===== src/rtl/counter_sequencer_pkg.sv =====
// Shared definitions for the counter sequencer.
//   op_t           : 2-bit requester operation (hold / increment / decrement / load)
//   state_t        : sequencer FSM state (idle / op pending)
//   RESET_FILL     : fill bit of the counter reset value (all ones)
//   ID_W           : width of requester indices (up to 8 requesters)
//   rr_next()      : round-robin successor of a winner index, modulo n
package counter_sequencer_pkg;

  typedef enum logic [1:0] {
    OP_HOLD = 2'b00,
    OP_INC  = 2'b01,
    OP_DEC  = 2'b10,
    OP_LOAD = 2'b11
  } op_t;

  typedef enum logic {
    ST_IDLE    = 1'b0,
    ST_PENDING = 1'b1
  } state_t;

  localparam logic RESET_FILL     = 1'b1;
  localparam int   MAX_REQUESTERS = 8;
  localparam int   ID_W           = 3;

  // Next pointer after a grant: the requester just above the winner gets
  // top priority, wrapping back to 0 after the last requester.
  function automatic logic [ID_W-1:0] rr_next(input logic [ID_W-1:0] idx, input int n);
    if (int'(idx) >= n - 1) begin
      return '0;
    end
    return idx + 1'b1;
  endfunction

endpackage


===== src/rtl/counter_sequencer_rr_arbiter.sv =====
// Combinational round-robin arbiter.
//   valid   [N-1:0] : request lines
//   pointer [2:0]   : index holding highest priority this cycle (must be < N)
//   grant   [N-1:0] : one-hot winner, all zero when nothing is valid
//   index   [2:0]   : winner index (0 when nothing is valid)
// The search starts at pointer and walks upward modulo N; the first valid
// line wins. N may be 1..8.
module rr_arbiter
  import counter_sequencer_pkg::*;
#(
  parameter int N = 3
) (
  input  logic [N-1:0]    valid,
  input  logic [ID_W-1:0] pointer,
  output logic [N-1:0]    grant,
  output logic [ID_W-1:0] index
);

  // Padded to the maximum so that the 3-bit search position can index
  // directly whatever N is.
  logic [MAX_REQUESTERS-1:0] valid_pad;
  logic [MAX_REQUESTERS-1:0] grant_pad;
  logic [3:0]                pos;
  logic                      hit;

  always_comb begin
    valid_pad          = '0;
    valid_pad[N-1:0]   = valid;
    grant_pad          = '0;
    index              = '0;
    hit                = 1'b0;
    pos                = '0;
    for (int k = 0; k < N; k++) begin
      pos = {1'b0, pointer} + 4'(k);
      if (pos >= 4'(N)) begin
        pos = pos - 4'(N);
      end
      if (!hit && valid_pad[pos[2:0]]) begin
        hit                 = 1'b1;
        grant_pad[pos[2:0]] = 1'b1;
        index               = pos[2:0];
      end
    end
    grant = grant_pad[N-1:0];
  end

endmodule


===== src/rtl/counter_sequencer.sv =====
// Shared up/down/load counter with round-robin access and a tick-paced update.
//   clock, reset_           : single clock; reset_ is asynchronous, active high
//   req_valid[R]            : per-requester request valid
//   req_op[2R]              : requester i op at [2i+1:2i] (see op_t)
//   req_data[W*R]           : requester i load value at [W*i +: W]
//   req_ready[R]            : one-hot grant (combinational, only in idle)
//   grant_id[3]             : index of the last accepted requester
//   busy                    : an accepted op is waiting for its tick
//   tick                    : one-cycle pulse every DIVIDE cycles
//   value[W]                : counter value
// Handshake: a request is accepted on a rising edge where req_valid[i] and
// req_ready[i] are both high; a requester keeps valid/op/data stable until
// then and may drop valid beforehand to withdraw. Op and data are captured
// at acceptance, so later changes on the request lines have no effect.
// Build option: define COUNTER_SEQUENCER_SATURATE_EN to make increment and
// decrement clamp at all-ones / zero instead of wrapping.
module counter_sequencer
  import counter_sequencer_pkg::*;
#(
  parameter int WIDTH      = 8,
  parameter int REQUESTERS = 3,   // 1..8
  parameter int DIVIDE     = 2    // 1..256
) (
  input  logic                        clock,
  input  logic                        reset_,
  input  logic [REQUESTERS-1:0]       req_valid,
  input  logic [2*REQUESTERS-1:0]     req_op,
  input  logic [WIDTH*REQUESTERS-1:0] req_data,
  output logic [REQUESTERS-1:0]       req_ready,
  output logic [ID_W-1:0]             grant_id,
  output logic                        busy,
  output logic                        tick,
  output logic [WIDTH-1:0]            value
);

  localparam int               CW          = (DIVIDE > 1) ? $clog2(DIVIDE) : 1;
  localparam logic [CW-1:0]    CNT_LAST    = CW'(DIVIDE - 1);
  localparam logic [WIDTH-1:0] RESET_VALUE = {WIDTH{RESET_FILL}};

  state_t            state_q, state_d;
  logic [CW-1:0]     cnt_q, cnt_d;
  logic              tick_q, tick_d;
  logic              busy_q, busy_d;
  logic [ID_W-1:0]   ptr_q, ptr_d;
  logic [ID_W-1:0]   gid_q, gid_d;
  op_t               op_q, op_d;
  logic [WIDTH-1:0]  data_q, data_d;
  logic [WIDTH-1:0]  value_q, value_d;

  logic [REQUESTERS-1:0] arb_grant;
  logic [ID_W-1:0]       arb_index;
  logic                  accept;
  op_t                   op_sel;
  logic [WIDTH-1:0]      data_sel;

  function automatic logic [WIDTH-1:0] apply_op(input op_t op, input logic [WIDTH-1:0] cur,
                                                input logic [WIDTH-1:0] load);
    logic [WIDTH-1:0] res;
    res = cur;
    case (op)
      OP_HOLD: res = cur;
`ifdef COUNTER_SEQUENCER_SATURATE_EN
      OP_INC:  res = (cur == RESET_VALUE) ? cur : cur + 1'b1;
      OP_DEC:  res = (cur == '0) ? cur : cur - 1'b1;
`else
      OP_INC:  res = cur + 1'b1;
      OP_DEC:  res = cur - 1'b1;
`endif
      OP_LOAD: res = load;
      default: res = cur;
    endcase
    return res;
  endfunction

  rr_arbiter #(.N(REQUESTERS)) u_arb (
    .valid   (req_valid),
    .pointer (ptr_q),
    .grant   (arb_grant),
    .index   (arb_index)
  );

  // Ready is offered only while idle; it is also forced low during reset so
  // nothing looks granted while the block is held.
  always_comb begin
    req_ready = '0;
    if (state_q == ST_IDLE && !reset_) begin
      req_ready = arb_grant;
    end
  end

  assign accept = |(req_valid & req_ready);

  // Winner's op/data; arb_grant is one-hot so at most one term matches.
  always_comb begin
    op_sel   = OP_HOLD;
    data_sel = '0;
    for (int i = 0; i < REQUESTERS; i++) begin
      if (arb_grant[i]) begin
        op_sel   = op_t'(req_op[2*i +: 2]);
        data_sel = req_data[WIDTH*i +: WIDTH];
      end
    end
  end

  always_comb begin
    cnt_d   = (cnt_q == CNT_LAST) ? '0 : cnt_q + 1'b1;
    // Registered, so the pulse lands in the cycle after the last count.
    tick_d  = (cnt_q == CNT_LAST);
    state_d = state_q;
    ptr_d   = ptr_q;
    gid_d   = gid_q;
    op_d    = op_q;
    data_d  = data_q;
    value_d = value_q;
    case (state_q)
      ST_IDLE: begin
        if (accept) begin
          op_d    = op_sel;
          data_d  = data_sel;
          gid_d   = arb_index;
          ptr_d   = rr_next(arb_index, REQUESTERS);
          state_d = ST_PENDING;
        end
      end
      ST_PENDING: begin
        // tick_q seen here is always from a cycle after acceptance, so a
        // tick coinciding with the accept edge is never consumed.
        if (tick_q) begin
          value_d = apply_op(op_q, value_q, data_q);
          state_d = ST_IDLE;
        end
      end
      default: state_d = ST_IDLE;
    endcase
    busy_d = (state_d == ST_PENDING);
  end

  always_ff @(posedge clock or posedge reset_) begin
    if (reset_) begin
      state_q <= ST_IDLE;
      cnt_q   <= '0;
      tick_q  <= 1'b0;
      busy_q  <= 1'b0;
      ptr_q   <= '0;
      gid_q   <= '0;
      op_q    <= OP_HOLD;
      data_q  <= '0;
      value_q <= RESET_VALUE;
    end else begin
      state_q <= state_d;
      cnt_q   <= cnt_d;
      tick_q  <= tick_d;
      busy_q  <= busy_d;
      ptr_q   <= ptr_d;
      gid_q   <= gid_d;
      op_q    <= op_d;
      data_q  <= data_d;
      value_q <= value_d;
    end
  end

  assign grant_id = gid_q;
  assign busy     = busy_q;
  assign tick     = tick_q;
  assign value    = value_q;

endmodule


===== config.mk =====
export PLATFORM = asap7
export DESIGN_NAME = counter_sequencer
export DESIGN_NICKNAME = d
export VERILOG_FILES = /design/src/rtl/counter_sequencer_pkg.sv /design/src/rtl/counter_sequencer_rr_arbiter.sv /design/src/rtl/counter_sequencer.sv
export SDC_FILE = /design/constraint.sdc
export NUM_CORES = 1
export LEC_CHECK = 0
export BUFFER_PORTS_ARGS = -buffer_cell BUFx2_ASAP7_75t_R
export CAP_MARGIN = 10
export CORE_ASPECT_RATIO = 0.8
export CORE_MARGIN = 1
export CORE_UTILIZATION = 44
export CORNER = TC
export CTS_BUF_LIST = BUFx4_ASAP7_75t_R
export DETAILED_ROUTE_END_ITERATION = 16
export GPL_ROUTABILITY_DRIVEN = 0
export GPL_TIMING_DRIVEN = 0
export MAX_ROUTING_LAYER = M5
export PLACE_DENSITY = 0.76
export SLEW_MARGIN = 20
export SYNTH_ARGS = -nofsm -noshare
export SYNTH_HDL_FRONTEND = slang
export SYNTH_SLANG_ARGS = --single-unit

===== constraint.sdc =====
# times in ps, capacitances in fF
create_clock -name clock -period 785 [get_ports clock]
set_clock_uncertainty 5 [all_clocks]
set_input_delay 196.25 -clock clock [delete_from_list [all_inputs] [get_ports clock]]
set_output_delay 196.25 -clock clock [all_outputs]
set_load 10 [all_outputs]

===== asap7_excerpts/config.mk =====
# Excerpt of asap7/config.mk
# The design's config.mk overrides what is set with ?=.
export DONT_USE_CELLS          = *x1p*_ASAP7* *xp*_ASAP7*
export DONT_USE_CELLS          += SDF* ICG*
export IO_PLACER_H             ?= M4
export IO_PLACER_V             ?= M5
export MIN_ROUTING_LAYER       ?= M2
export MIN_CLK_ROUTING_LAYER   ?= M4
export MAX_ROUTING_LAYER       ?= M7

===== asap7_excerpts/tech.lef =====
# Excerpt of asap7/lef/asap7_tech_1x_201209.lef
LAYER M1
  TYPE ROUTING ;
  DIRECTION VERTICAL ;
  PITCH 0.036 ;
  WIDTH 0.018 ;
END M1
LAYER M2
  TYPE ROUTING ;
  DIRECTION HORIZONTAL ;
  WIDTH 0.018 ;
  PITCH 0.045 0.036 ;
END M2
LAYER M3
  TYPE ROUTING ;
  DIRECTION VERTICAL ;
  PITCH 0.036 ;
  WIDTH 0.018 ;
END M3
LAYER M4
  TYPE ROUTING ;
  DIRECTION HORIZONTAL ;
  PITCH 0.048 ;
  WIDTH 0.024 ;
END M4
LAYER M5
  TYPE ROUTING ;
  DIRECTION VERTICAL ;
  PITCH 0.048 ;
  WIDTH 0.024 ;
END M5
LAYER M6
  TYPE ROUTING ;
  DIRECTION HORIZONTAL ;
  PITCH 0.064 ;
  WIDTH 0.032 ;
END M6
LAYER M7
  TYPE ROUTING ;
  DIRECTION VERTICAL ;
  PITCH 0.064 ;
  WIDTH 0.032 ;
  TYPE ROUTING ;
  DIRECTION VERTICAL ;
END M7
# Excerpt of asap7/lef/asap7sc7p5t_28_R_1x_220121a.lef
SITE asap7sc7p5t
  CLASS CORE ;
  SIZE 0.054 BY 0.270 ;
END asap7sc7p5t

===== asap7_excerpts/setRC.tcl =====
# Excerpt of asap7/setRC.tcl
# kohm/um and fF/um, for estimates until the routed wires are extracted.
set_layer_rc -layer M2 -resistance 4.62311E-02 -capacitance 1.84542E-01
set_layer_rc -layer M3 -resistance 3.63251E-02 -capacitance 1.53955E-01
set_layer_rc -layer M4 -resistance 2.03083E-02 -capacitance 1.89434E-01
set_layer_rc -layer M5 -resistance 1.93005E-02 -capacitance 1.71593E-01
set_layer_rc -layer M6 -resistance 1.18619E-02 -capacitance 1.76146E-01
set_layer_rc -layer M7 -resistance 1.25311E-02 -capacitance 1.47030E-01
set_wire_rc -signal -resistance 3.23151E-02 -capacitance 1.73323E-01
set_wire_rc -clock -resistance 5.13971E-02 -capacitance 1.44549E-01

===== asap7_excerpts/cells.lib =====
/* An excerpt, not the whole library; the values are those that the flow read. It holds, for a
   selection of cell families, the type with the most total area after synthesis (run 1). Some cells
   of the worst setup path after synthesis (run 1) are included. Delay tables are given for some
   arcs of that path, cut to the rows and columns near its slews and loads. Of an arc's conditions,
   only those that set its delay on the path are kept. Units and nominal conditions, the same in
   each file, are given once. Everything else is left out. */
/* asap7/lib/NLDM/asap7sc7p5t_AO_RVT_TT_nldm_211120.lib.gz */
library (asap7sc7p5t_AO_RVT_TT_nldm_211120) {
  delay_model : table_lookup;
  capacitive_load_unit (1,ff);
  leakage_power_unit : "1pW";
  time_unit : "1ps";
  voltage_unit : "1V";
  nom_temperature : 25;
  nom_voltage : 0.7;
  operating_conditions (PVT_0P7V_25C) {
    process : 1;
    temperature : 25;
    voltage : 0.7;
  }
  cell (AO222x2_ASAP7_75t_R) {
    area : 0.17496;
    leakage_power () {
      value : 205.099;
    }
    pin (Y) {
      direction : output;
      function : "(A1 * A2) + (B1 * B2) + (C1 * C2)";
    }
    pin (A1) {
      direction : input;
      capacitance : 0.547959;
      rise_capacitance : 0.540763;
      fall_capacitance : 0.547959;
    }
    pin (A2) {
      direction : input;
      capacitance : 0.514666;
      rise_capacitance : 0.51466;
      fall_capacitance : 0.514666;
    }
    pin (B1) {
      direction : input;
      capacitance : 0.544398;
      rise_capacitance : 0.537763;
      fall_capacitance : 0.544398;
    }
    pin (B2) {
      direction : input;
      capacitance : 0.499046;
      rise_capacitance : 0.499046;
      fall_capacitance : 0.497786;
    }
    pin (C1) {
      direction : input;
      capacitance : 0.589144;
      rise_capacitance : 0.589144;
      fall_capacitance : 0.588244;
    }
    pin (C2) {
      direction : input;
      capacitance : 0.545787;
      rise_capacitance : 0.545787;
      fall_capacitance : 0.538596;
    }
  }
}
/* asap7/lib/NLDM/asap7sc7p5t_INVBUF_RVT_TT_nldm_220122.lib.gz */
library (asap7sc7p5t_INVBUF_RVT_TT_nldm_211120) {
  lu_table_template (delay_template_7x7_x1) {
    variable_1 : input_net_transition;
    variable_2 : total_output_net_capacitance;
  }
  cell (INVx1_ASAP7_75t_R) {
    area : 0.04374;
    pin (Y) {
      direction : output;
      function : "!A";
      timing () {
        related_pin : "A";
        timing_sense : negative_unate;
        timing_type : combinational;
        cell_rise (delay_template_7x7_x1) {
          index_1 ("5, 10, 20");
          index_2 ("5.76, 11.52, 23.04, 46.08");
          values ( \
            "26.9756, 49.6911, 95.0852, 185.841", \
            "28.738, 51.4415, 96.774, 187.526", \
            "32.4575, 55.0418, 100.506, 191.151" \
          );
        }
      }
    }
    pin (A) {
      direction : input;
      capacitance : 0.619928;
      rise_capacitance : 0.619928;
      fall_capacitance : 0.619647;
    }
  }
}
/* asap7/lib/NLDM/asap7sc7p5t_OA_RVT_TT_nldm_211120.lib.gz */
library (asap7sc7p5t_OA_RVT_TT_nldm_211120) {
  lu_table_template (delay_template_7x7_x1) {
    variable_1 : input_net_transition;
    variable_2 : total_output_net_capacitance;
  }
  cell (OA21x2_ASAP7_75t_R) {
    area : 0.10206;
    pin (Y) {
      direction : output;
      function : "(A1 * B) + (A2 * B)";
      timing () {
        related_pin : "B";
        timing_sense : positive_unate;
        timing_type : combinational;
        when : "(A1 * !A2)";
        cell_rise (delay_template_7x7_x1) {
          index_1 ("20, 40, 80");
          index_2 ("1.44, 2.88");
          values ( \
            "25.2324, 28.9025", \
            "29.2952, 33.0099", \
            "35.3927, 39.2085" \
          );
        }
      }
    }
    pin (A1) {
      direction : input;
      capacitance : 0.554684;
      rise_capacitance : 0.547145;
      fall_capacitance : 0.554684;
    }
    pin (A2) {
      direction : input;
      capacitance : 0.584891;
      rise_capacitance : 0.583924;
      fall_capacitance : 0.584891;
    }
    pin (B) {
      direction : input;
      capacitance : 0.572654;
      rise_capacitance : 0.572654;
      fall_capacitance : 0.565111;
    }
  }
}
/* asap7/lib/NLDM/asap7sc7p5t_SEQ_RVT_TT_nldm_220123.lib */
library (asap7sc7p5t_SEQ_RVT_TT_nldm_220123) {
  cell (DFFASRHQNx1_ASAP7_75t_R) {
    area : 0.37908;
    leakage_power () {
      value : 288.555;
    }
    pin (QN) {
      direction : output;
      function : "IQN";
    }
    pin (CLK) {
      direction : input;
      capacitance : 0.462899;
      rise_capacitance : 0.462899;
      fall_capacitance : 0.461096;
    }
    pin (D) {
      direction : input;
      capacitance : 0.561679;
      rise_capacitance : 0.561679;
      fall_capacitance : 0.558755;
    }
    pin (RESETN) {
      direction : input;
      capacitance : 0.73979;
      rise_capacitance : 0.73979;
      fall_capacitance : 0.737324;
    }
    pin (SETN) {
      direction : input;
      capacitance : 1.07945;
      rise_capacitance : 1.07724;
      fall_capacitance : 1.07945;
    }
    ff (IQN,IQNN) {
      clear : "!SETN";
      clocked_on : "CLK";
      next_state : "!D";
      preset : "!RESETN";
    }
  }
}
/* asap7/lib/NLDM/asap7sc7p5t_SIMPLE_RVT_TT_nldm_211120.lib.gz */
library (asap7sc7p5t_SIMPLE_RVT_TT_nldm_211120) {
  lu_table_template (delay_template_7x7_x1) {
    variable_1 : input_net_transition;
    variable_2 : total_output_net_capacitance;
  }
  cell (AND2x2_ASAP7_75t_R) {
    area : 0.08748;
    pin (Y) {
      direction : output;
      function : "(A * B)";
      timing () {
        related_pin : "B";
        timing_sense : positive_unate;
        timing_type : combinational;
        cell_rise (delay_template_7x7_x1) {
          index_1 ("160, 320");
          index_2 ("1.44, 2.88, 5.76");
          values ( \
            "44.7857, 48.6958, 55.1477", \
            "55.5272, 59.9823, 66.7524" \
          );
        }
      }
    }
    pin (A) {
      direction : input;
      capacitance : 0.483326;
      rise_capacitance : 0.483326;
      fall_capacitance : 0.470103;
    }
    pin (B) {
      direction : input;
      capacitance : 0.526322;
      rise_capacitance : 0.526025;
      fall_capacitance : 0.526322;
    }
  }
  cell (NAND2x1_ASAP7_75t_R) {
    area : 0.08748;
    leakage_power () {
      value : 91.2355;
    }
    pin (Y) {
      direction : output;
      function : "(!A) + (!B)";
      timing () {
        related_pin : "A";
        timing_sense : negative_unate;
        timing_type : combinational;
        cell_fall (delay_template_7x7_x1) {
          index_1 ("10, 20");
          index_2 ("1.44, 2.88");
          values ( \
            "10.9406, 15.108", \
            "13.1409, 17.5877" \
          );
        }
      }
    }
    pin (A) {
      direction : input;
      capacitance : 0.990183;
      rise_capacitance : 0.990183;
      fall_capacitance : 0.953971;
    }
    pin (B) {
      direction : input;
      capacitance : 0.990331;
      rise_capacitance : 0.988843;
      fall_capacitance : 0.990331;
    }
  }
}

# Cells and area after synthesis (run 1), for the excerpt's cell types
# synth_cells_by_type
cell,count,total_area_um2
DFFASRHQNx1,24,9.098
AO222x2,10,1.750
NAND2x1,20,1.750
OA21x2,16,1.633
INVx1,22,0.962
AND2x2,5,0.437
types not in the excerpt (32),86,9.608
total,183,25.238

# Worst setup path after synthesis (run 1), arc by arc
# No wires, ideal clock.
# synth_path_start
kind,input port to output port
port_arrival_ps,196.2
# synth_path_arcs
cell,arc,edges,in_slew_ps,fanout,output_load_fF,cell_delay_ps
INVx1,A -> Y,fall -> rise,0.0,26,21.40,86.9
AND2x2,B -> Y,rise -> rise,188.3,5,3.74,52.6
OA21x2,B -> Y,rise -> rise,25.7,3,2.51,29.1
NAND2x1,A -> Y,rise -> fall,16.9,3,2.28,15.0
INVx1,A -> Y,fall -> rise,18.3,1,10.00,48.4
# synth_capture
arrival_ps,428.4
t_required_ps,583.8
slack_ps,155.4

==> results of run 1 <==
[logic make-up after synthesis]
| kind of cell | synth area share (%) |
|---|---|
| AO/OA/AOI/OAI | 29.6 |
| AND/OR/NAND/NOR | 21.0 |
| buffers and inverters | 9.53 |
| flip-flops | 36.0 |
| XOR/XNOR | 1.91 |
| adder cells (fa/ha/maj) | 1.62 |
| other | 0.347 |
[cell usage after synthesis (2+ instances only)]
library cell | count | area share [%]
OA211x2 | 2 | 0.92
AO22x1 | 2 | 1.0
BUFx2 | 6 | 1.7
INVx1 | 22 | 3.8
AOI211x1 | 2 | 1.4
AO21x1 | 11 | 3.8
BUFx6f | 4 | 2.3
XNOR2x2 | 2 | 1.3
DFFASRHQNx1 | 24 | 36
NOR2x1 | 2 | 0.69
OAI21x1 | 5 | 2.3
AND2x2 | 5 | 1.7
AO222x2 | 10 | 6.9
OR3x1 | 2 | 0.69
OA21x2 | 16 | 6.5
OR4x1 | 6 | 2.4
AND3x1 | 9 | 3.1
NAND2x1 | 20 | 6.9
INVx4 | 2 | 0.69
BUFx3 | 2 | 0.69
AO32x1 | 5 | 2.3
FAx1 | 2 | 1.6
OR2x2 | 4 | 1.4
AOI21x1 | 4 | 1.8
[flip-flops by register name, summed over array words and instances, names as in the netlist]
register,count
cnt_q,1
ptr_q,2
busy,1
op_q,2
grant_id,1
value,8
tick,1
data_q,8
[worst max-delay path, stage by stage]
cell and delay (ps):
BUFx2 15, INVx1 43, BUFx6f 39, AND2x2 33, OA21x2 30, NAND2x1 17, INVx1 11, BUFx2 37
[metrics by stage]
stage / std cells / util, %
after floorplan: 206 / -
after global placement: 303 / 57.2
after detailed placement: 303 / 57.2
after CTS: 307 / 57.9
after global routing: 309 / 58.4
final: 309 / 58.4
[layer usage]
| metal | global-route usage, % | wire length [um] | up-vias |
|---|---|---|---|
| M7 | - | 0 | - |
| M5 | 1.71 | 17 | 0 |
| M6 | - | 0 | 0 |
| M3 | 12.5 | 227 | 144 |
| M1 | - | - | 782 |
| M4 | 2.07 | 49 | 20 |
| M2 | 18.5 | 228 | 1110 |
[worst max path at each step]
| stage | startpoint | endpoint | depth (start not counted) |
|---|---|---|---|
| global placement | reset_ | req_ready[2] | 7 |
| floorplan | reset_ | req_ready[2] | 5 |
| CTS | reset_ | req_ready[2] | 7 |
| global route | reset_ | req_ready[2] | 8 |
| finish | reset_ | req_ready[2] | 8 |
| detailed placement | reset_ | req_ready[2] | 7 |
[layout make-up]
cell class / count / area (sq um)
Clock inverter: 1 / 0.0729
Sequential cell: 24 / 9.10
Inverter: 25 / 1.21
Tap cell: 48 / 1.40
Multi-Input combinational cell: 120 / 13.6
Tie cell: 25 / 1.09
Clock buffer: 3 / 0.306
Buffer: 12 / 1.20
Fill cell: 313 / 22.7
Timing Repair Buffer: 51 / 3.86
[power by group through the flow]
stage               Clock [W]  Combinational, W  Sequential (W)
floorplan                   0          0.000124       0.0000671
global placement            0          0.000143       0.0000697
detailed placement          0          0.000143       0.0000700
global route        0.0000204          0.000150       0.0000702
finish              0.0000192          0.000144       0.0000689
CTS                 0.0000196          0.000144       0.0000689
==> summary.md, run 1 <==
| Metric | Value |
|---|---|
| Worst R2R End | value[6]$_DFFE_PP1P_ |
| Synth Register Bits | 24 |
| Post-DRT Antenna Nets | 0 |
| Crit path arrival time | 426 ps |
| CTS Hold Bufs | 0 |
| Sum Neg Setup Slack | 0 ps |
| Sequential share of power | 29.7% |
| Hold Path Sink | cnt_q$_DFF_PP0_ |
| Die H | 8.77 um |
| NetSw | 0.000114 W |
| Design Area, Final | 31.9 sq um |
| Power density cells | 7280 nW/um^2 |
| CORE AREA | 54.6 sq um |
| Syn_area_per_cell | 0.138 sq um |
| Die W | 10.5 um |
| Worst-Margin Slew | 92.9 ps |
| Pleak | 22.1 nW |
| Clock Sinks | 24 |
| Setup violations, final | 0 |
| Total power | 0.000232 W |
| Setup ws final | 158 ps |
| Hold crit path type | reg2reg |
| Max-cap violations | 0 |
| GRT Overall Usage | 9.24% |
| Num rows | 24 |
| Largest net degree at the start of global routing | 27 |
| Routed len/inst | 1.69 um |
| First-pass iteration count of the detailed router | 4 |
| Clk Latency, worst-skew pair | 54 ps |
| CP max FO | 13 |
| Share of layout cells above drive strength 1 | 43.7% |
| Placed inst area | 31.2 sq um |
| Vias in the first global route | 1895 |
| DRC Markers | 0 |
| CTS Root Cell | BUFx4 |
| Hold_sp | cnt_q$_DFF_PP0_ |
| Clock Path Buffers | 2 |
| Number of buffers added on ports | 49 |
| Switching part of the total power | 49.1% |
| CP Launch Type | input port |
| Worst Hold Path Cells | 0 |
| Final #Nets | 299 |
| Pins Over Slew Limit | 0 |
| Fin crit period | 627 ps |
| Share of the yosys chip area belonging to registers | 36.0% |
| DR vias/cell | 6.65 |
| WS Path Type | in2out |
| Slew HR | 71.0% |
| Dpl ws | 108 ps |
| R2R Path Start | op_q[0]$_DFFE_PP0P_ |
| Clk network pwr share | 8.3% |
| Synthesis warning total | 1 |
| Required @ worst endpoint | 584 ps |
| R2R depth | 11 |
| Outcome | finished clean |
| Final HPWL DP | 405 um |
| Kind of end point of the critical path | output pin |
| Comb pwr share | 62.1% |
| Most frequent cells in the layout | BUFx2, DFFASRHQNx1, TIEHIx1 |
| Initial Util | 46.2% |
| I/O pin total | 51 |
| P&R area growth vs syn | 26.3% |
| Hold Vio Cnt, Final | 0 |
| Top FF cell, synth | DFFASRHQNx1 |
| RSZ-0062 raised after global routing | no |
| Vias | 2056 |
| Post-CTS Setup Inserts | 0 |
| Tcrit/Tclk final | 79.9% |
| Netlist Area Pre-Place | 25.2 sq um |
| CTS buffer count | 3 |
| Diodes inserted | 0 |
| Mapped Cells | 183 |
| Cell variety after synth | 38 |
| Peak supply drop | 1.60 mV |
| First-pass GRT wire length | 855 um |
| Initial DRC count | 53 |
| Commonest non-fill, non-tap cell in the layout | BUFx2 |
| Fmax | 1590 MHz |
| GRT overflow | 0 |
| Reg2Reg Setup Slack | 447 ps |
| Hold slack | 42.2 ps |
| CTS tree | done |
| CTS H-tree lvls | 1 |
| Die ar. | 91.8 sq um |
| Worst-path clk slew | 27 ps |
| Synth async-reset ratio | 100% |
| Internal power | 0.000118 W |
| Routed WL | 523 um |
| Resized cells post-CTS | 0 |
Note: power is estimated with default switching activity, not from simulation.
==> inputs of run 2 (changes only) <==
--- a/config.mk
+++ b/config.mk
@@ -16,7 +16,7 @@
 export GPL_ROUTABILITY_DRIVEN = 0
 export GPL_TIMING_DRIVEN = 0
 export MAX_ROUTING_LAYER = M5
-export PLACE_DENSITY = 0.76
+export PLACE_DENSITY = 0.79
 export SLEW_MARGIN = 20
 export SYNTH_ARGS = -nofsm -noshare
 export SYNTH_HDL_FRONTEND = slang
==> constraint.sdc (replaced) <==
# times in ps, capacitances in fF
create_clock -name clock -period 500 [get_ports clock]
set_clock_uncertainty 5 [all_clocks]
set_input_delay 125 -clock clock [delete_from_list [all_inputs] [get_ports clock]]
set_output_delay 125 -clock clock [all_outputs]
set_load 10 [all_outputs]
==> run 2 against run 1 <==
Setup slack got worse by 130 ps. Power is 57% higher. Utilization down 0.51 points. First-iteration DRC count is 64% higher. Critical endpoint unchanged. Largest cell class unchanged. Largest power group unchanged.
==> summary.md, run 2 (synthesis gave the netlist of run 1 again) <==
| Metric | Value |
|---|---|
| Max-cap violations | 0 |
| Clock Sinks | 24 |
| Setup ws final | 25.4 ps |
| Number of buffers added on ports | 49 |
| Outcome | finished clean |
| Setup violations, final | 0 |
| Crit path max-delay cell type | INVx2 |
| WS Path Type | in2out |
| First-pass GRT wire length | 894 um |
| GRT Overall Usage | 9.60% |
| Pins Over Slew Limit | 0 |
| Initial DRC count | 87 |
| Most frequent cells in the layout | BUFx2, DFFASRHQNx1, TIEHIx1 |
| Clock Path Buffers | 2 |
| Fmax | 2110 MHz |
| Post-DRT Antenna Nets | 0 |
| Commonest non-fill, non-tap cell in the layout | BUFx2 |
| M4 wire len | 49 um |
| Final HPWL DP | 417 um |
| Routed len/inst | 1.74 um |
| Required @ worst endpoint | 370 ps |
| Crit path arrival time | 345 ps |
| Crit path top cell by count | BUFx2 |
| Worst R2R End | value[6]$_DFFE_PP1P_ |
| Initial Util | 46.2% |
| Worst Setup SP | reset_ |
| CP max FO | 26 |
| CP Launch Type | input port |
| Critical path depth | 7 |
| Slew HR | 61.8% |
| Tcrit/Tclk final | 94.9% |
| Reg2Reg Setup Slack | 164 ps |
| Kind of end point of the critical path | output pin |
| P&R area growth vs syn | 25.2% |
| RSZ-0062 raised after global routing | no |
| Die ar. | 91.8 sq um |
| DRC Markers | 0 |
| Sum Neg Setup Slack | 0 ps |
| Die H | 8.77 um |
| CTS H-tree lvls | 1 |
| CORE AREA | 54.6 sq um |
| CP peak stage delay | 53 ps |
| CTS tree | done |
| Vias | 1997 |
| DR vias/cell | 6.50 |
| Pleak | 21.8 nW |
| Worst-Margin Slew | 122 ps |
| R2R Path Start | op_q[0]$_DFFE_PP0P_ |
| Cell Count, Final, Fillers Out | 307 |
| Hold_sp | cnt_q$_DFF_PP0_ |
| Top Metal Used | M5 |
| Fin crit period | 475 ps |
| Critical Path Sink | req_ready[2] |
| Peak supply drop | 3.02 mV |
| Worst-path clk slew | 28 ps |
| Placed cell count | 303 |
| Diodes inserted | 0 |
| Die W | 10.5 um |
| M3 wire length | 246 um |
| First-pass iteration count of the detailed router | 3 |
| Hold Vio Cnt, Final | 0 |
| Vias in the first global route | 1981 |
| R2R depth | 11 |
| GRT overflow | 0 |
| CTS buffer count | 3 |
| Share of layout cells above drive strength 1 | 43.6% |
| Dpl ws | -35.1 ps |
| I/O pin total | 51 |
| CTS Root Cell | BUFx4 |
| Buffer and inverter count on the worst path | 4 |
| Power density cells | 11500 nW/um^2 |
| Cell-by-cell trace of the critical path | BUFx2 > INVx2 > AND2x2 > OA21x2 > NAND2x1 > INVx1 > BUFx2 |
| Hold crit path type | reg2reg |
| Clk Latency, worst-skew pair | 54 ps |
| Largest net degree at the start of global routing | 27 |
| Final #Nets | 297 |
| Wl on M2 | 221 um |
| Num rows | 24 |
| Kind of cell with the highest combined delay on the critical path | buffers and inverters |
| Routed WL | 533 um |
run 2: report_power, final:
group | total (W) | switching [W] | internal [W]
registers | 0.000109 | 0.0000271 | 0.0000815
clock network | 0.0000307 | 0.0000189 | 0.0000118
logic | 0.000225 | 0.000133 | 0.0000919
total | 0.000364 | 0.000179 | 0.000185
run 2: cell type report:
type / count / area, sq um
buffer: 12 / 1.20
sequential: 24 / 9.10
tap: 48 / 1.40
timing repair buffer: 49 / 3.57
fill: 315 / 23.0
clock buffer: 3 / 0.306
multi-input combinational: 120 / 13.6
inverter: 25 / 1.22
clock inverter: 1 / 0.0729
tie: 25 / 1.09
run 2: how the worst min path moves through the flow:
stage | endpoint | slack (ps) | cells past startpoint
after global placement | cnt_q$_DFF_PP0_ | 41 | 0
after floorplan | cnt_q$_DFF_PP0_ | 39 | 0
final | cnt_q$_DFF_PP0_ | 43 | 0
after global routing | cnt_q$_DFF_PP0_ | 43 | 0
after detailed placement | cnt_q$_DFF_PP0_ | 42 | 0
after CTS | cnt_q$_DFF_PP0_ | 42 | 0
run 2: repair_timing:
item                       CTS  global route
setup buffers                0             0
hold buffers                 0             0
hold endpoints to repair     0             0
setup endpoints to repair    1             0
gates resized for setup      1             0
run 2: metal layers:
metal / vias to the layer above / GRT usage, %
M7: - / -
M1: 778 / -
M4: 23 / 3.12
M6: 0 / -
M2: 1072 / 17.3
M3: 124 / 14.0
M5: 0 / 1.71
run 2: through the flow:
stage	cell area [sq um]	hold WS, ps	total power, W	util (%)
2_1_floorplan	26.2	39.5	0.000299	-
3_3_place_gp	31.2	41.0	0.000333	57.2
3_5_place_dp	31.2	41.7	0.000335	57.2
4_1_cts	31.6	41.5	0.000365	57.9
5_1_grt	31.6	42.8	0.000378	57.9
6_report	31.6	43.1	0.000364	57.9
==> inputs of run 3 (changes only) <==
--- a/config.mk
+++ b/config.mk
@@ -16,7 +16,7 @@
 export GPL_ROUTABILITY_DRIVEN = 0
 export GPL_TIMING_DRIVEN = 0
 export MAX_ROUTING_LAYER = M5
-export PLACE_DENSITY = 0.79
+export PLACE_DENSITY = 0.73
 export SLEW_MARGIN = 20
 export SYNTH_ARGS = -nofsm -noshare
 export SYNTH_HDL_FRONTEND = slang
==> run 3 against run 2 <==
Wire length down 2.1%. Fmax down 0.12%. Setup slack worse by 0.59 ps. Via count up 1.1%. Critical path depth unchanged. Worst hold slack worse by 1.7 ps. Clock-buffer cell count unchanged. Critical path type unchanged. Largest cell class unchanged. Highest routed layer unchanged.
==> summary.md, run 3 (synthesis gave the netlist of run 1 again) <==
| Metric | Value |
|---|---|
| Vias in the first global route | 1906 |
| Design Area, Final | 31.6 sq um |
| Number of buffers added on ports | 49 |
| Clk Latency, worst-skew pair | 55 ps |
| Final #Nets | 297 |
| Setup violations, final | 0 |
| Grt peak-use layer | M2 |
| Peak supply drop | 2.53 mV |
| Crit path arrival time | 345 ps |
| CP max FO | 26 |
| Kind of end point of the critical path | output pin |
| Grt M2 use | 17.8% |
| NetSw | 0.000180 W |
| Clk network pwr share | 8.4% |
| CTS buffer count | 3 |
| Die ar. | 91.8 sq um |
| M4 wire len | 43 um |
| Hold Path Sink | cnt_q$_DFF_PP0_ |
| Reg2Reg Setup Slack | 164 ps |
| CTS Hold Bufs | 0 |
| GRT M3 Usage | 13.6% |
| DRC Markers | 0 |
| M3 wire length | 236 um |
| Slew HR | 61.4% |
| WS Path Type | in2out |
| Pleak | 21.8 nW |
| Hold_sp | cnt_q$_DFF_PP0_ |
| Pins Over Slew Limit | 0 |
| CTS H-tree lvls | 1 |
| Largest net degree at the start of global routing | 27 |
| Tcrit/Tclk final | 95.0% |
| Fin crit period | 475 ps |
| GRT overflow | 0 |
| Power density cells | 11500 nW/um^2 |
| Worst R2R End | value[6]$_DFFE_PP1P_ |
| Share of layout cells above drive strength 1 | 43.6% |
| Commonest non-fill, non-tap cell in the layout | BUFx2 |
| DR vias/cell | 6.57 |
| Placed inst area | 31.2 sq um |
| Post-CTS Setup Inserts | 0 |
| Max-cap violations | 0 |
| Vias | 2018 |
| First-pass iteration count of the detailed router | 3 |
| Comb pwr share | 62.0% |
| Clock Sinks | 24 |
| Worst-path clk slew | 27 ps |
| Most frequent cells in the layout | BUFx2, DFFASRHQNx1, TIEHIx1 |
| Sequential cell area | 9.10 sq um |
| Routed WL | 522 um |
| Initial DRC count | 17 |
| Worst Hold Path Cells | 0 |
| CTS Root Cell | BUFx4 |
| Diodes inserted | 0 |
| I/O pin total | 51 |
| CORE AREA | 54.6 sq um |
| P&R area growth vs syn | 25.2% |
| Num rows | 24 |
| GRT Overall Usage | 9.40% |
| First-pass GRT wire length | 870 um |
| Routed len/inst | 1.70 um |
| Outcome | finished clean |
| Die H | 8.77 um |
| RSZ-0062 raised after global routing | no |
| Post-DRT Antenna Nets | 0 |
| Internal power | 0.000185 W |
| Clock Path Buffers | 2 |
| Hold Vio Cnt, Final | 0 |
| R2R depth | 11 |
| Initial Util | 46.2% |
| Filler cell count | 312 |
| Wl on M2 | 226 um |
| CTS tree | done |
| M4 usage in global routing | 1.85% |
| R2R Path Start | op_q[0]$_DFFE_PP0P_ |
| Fmax | 2100 MHz |
| Final HPWL DP | 408 um |
| CP Launch Type | input port |
| Required @ worst endpoint | 370 ps |
| Hold crit path type | reg2reg |
| Resized cells post-CTS | 1 |
| Worst-Margin Slew | 124 ps |
| Die W | 10.5 um |
| Final core utilization | 57.9% |
| Multi-input gate area | 13.6 sq um |
| Switching part of the total power | 49.2% |
| Sequential share of power | 29.6% |
run 3: cell counts in the layout (fill, tap and decap cells not counted):
No cell type changed its count.
run 3: layout make-up:
cell class	instances	share of cell area [%]
sequential	24	28.8
clock buffer	3	0.969
timing repair buffer	49	11.3
clock inverter	1	0.231
buffer	12	3.78
tap	48	4.43
inverter	25	3.87
multi-input combinational	120	43.2
tie	25	3.46
run 3: per-layer routing:
layer	up-vias	share of wire, %
M1	778	-
M2	1095	43
M3	122	45
M4	23	8.2
M5	0	3.3
M6	0	0
M7	-	0
run 3: power groups by stage:
stage / logic, W / clock network (W) / registers, W
global placement: 0.000224 / 0 / 0.000110
CTS: 0.000227 / 0.0000309 / 0.000108
finish: 0.000226 / 0.0000308 / 0.000108
floorplan: 0.000194 / 0 / 0.000105
detailed placement: 0.000226 / 0 / 0.000110
global route: 0.000235 / 0.0000328 / 0.000110
run 3: stage by stage:
stage	setup TNS (ps)	hold WS (ps)	power, W	std cells	worst slack (ps)
2_1_floorplan	0	39.5	0.000299	206	12.9
5_1_grt	0	42.6	0.000378	307	13.1
4_1_cts	0	41.2	0.000365	307	23.9
3_5_place_dp	-36.7	41.3	0.000336	303	-36.6
6_report	0	41.4	0.000365	307	24.8
3_3_place_gp	-34.8	41.2	0.000334	303	-34.8
run 3: worst max path at each step:
| stage | from | to | slack, ps | cells past startpoint |
|---|---|---|---|---|
| finish | reset_ | req_ready[2] | 25 | 7 |
| global route | reset_ | req_ready[2] | 13 | 7 |
| CTS | reset_ | req_ready[2] | 24 | 7 |
| detailed placement | reset_ | req_ready[2] | -37 | 7 |
| global placement | reset_ | req_ready[2] | -35 | 7 |
| floorplan | reset_ | req_ready[2] | 13 | 5 |
run 3: critical path, stage by stage:
cell,delay [ps]
BUFx2,16
INVx2,52
AND2x2,47
OA21x2,31
NAND2x1,16
INVx1,11
BUFx2,37
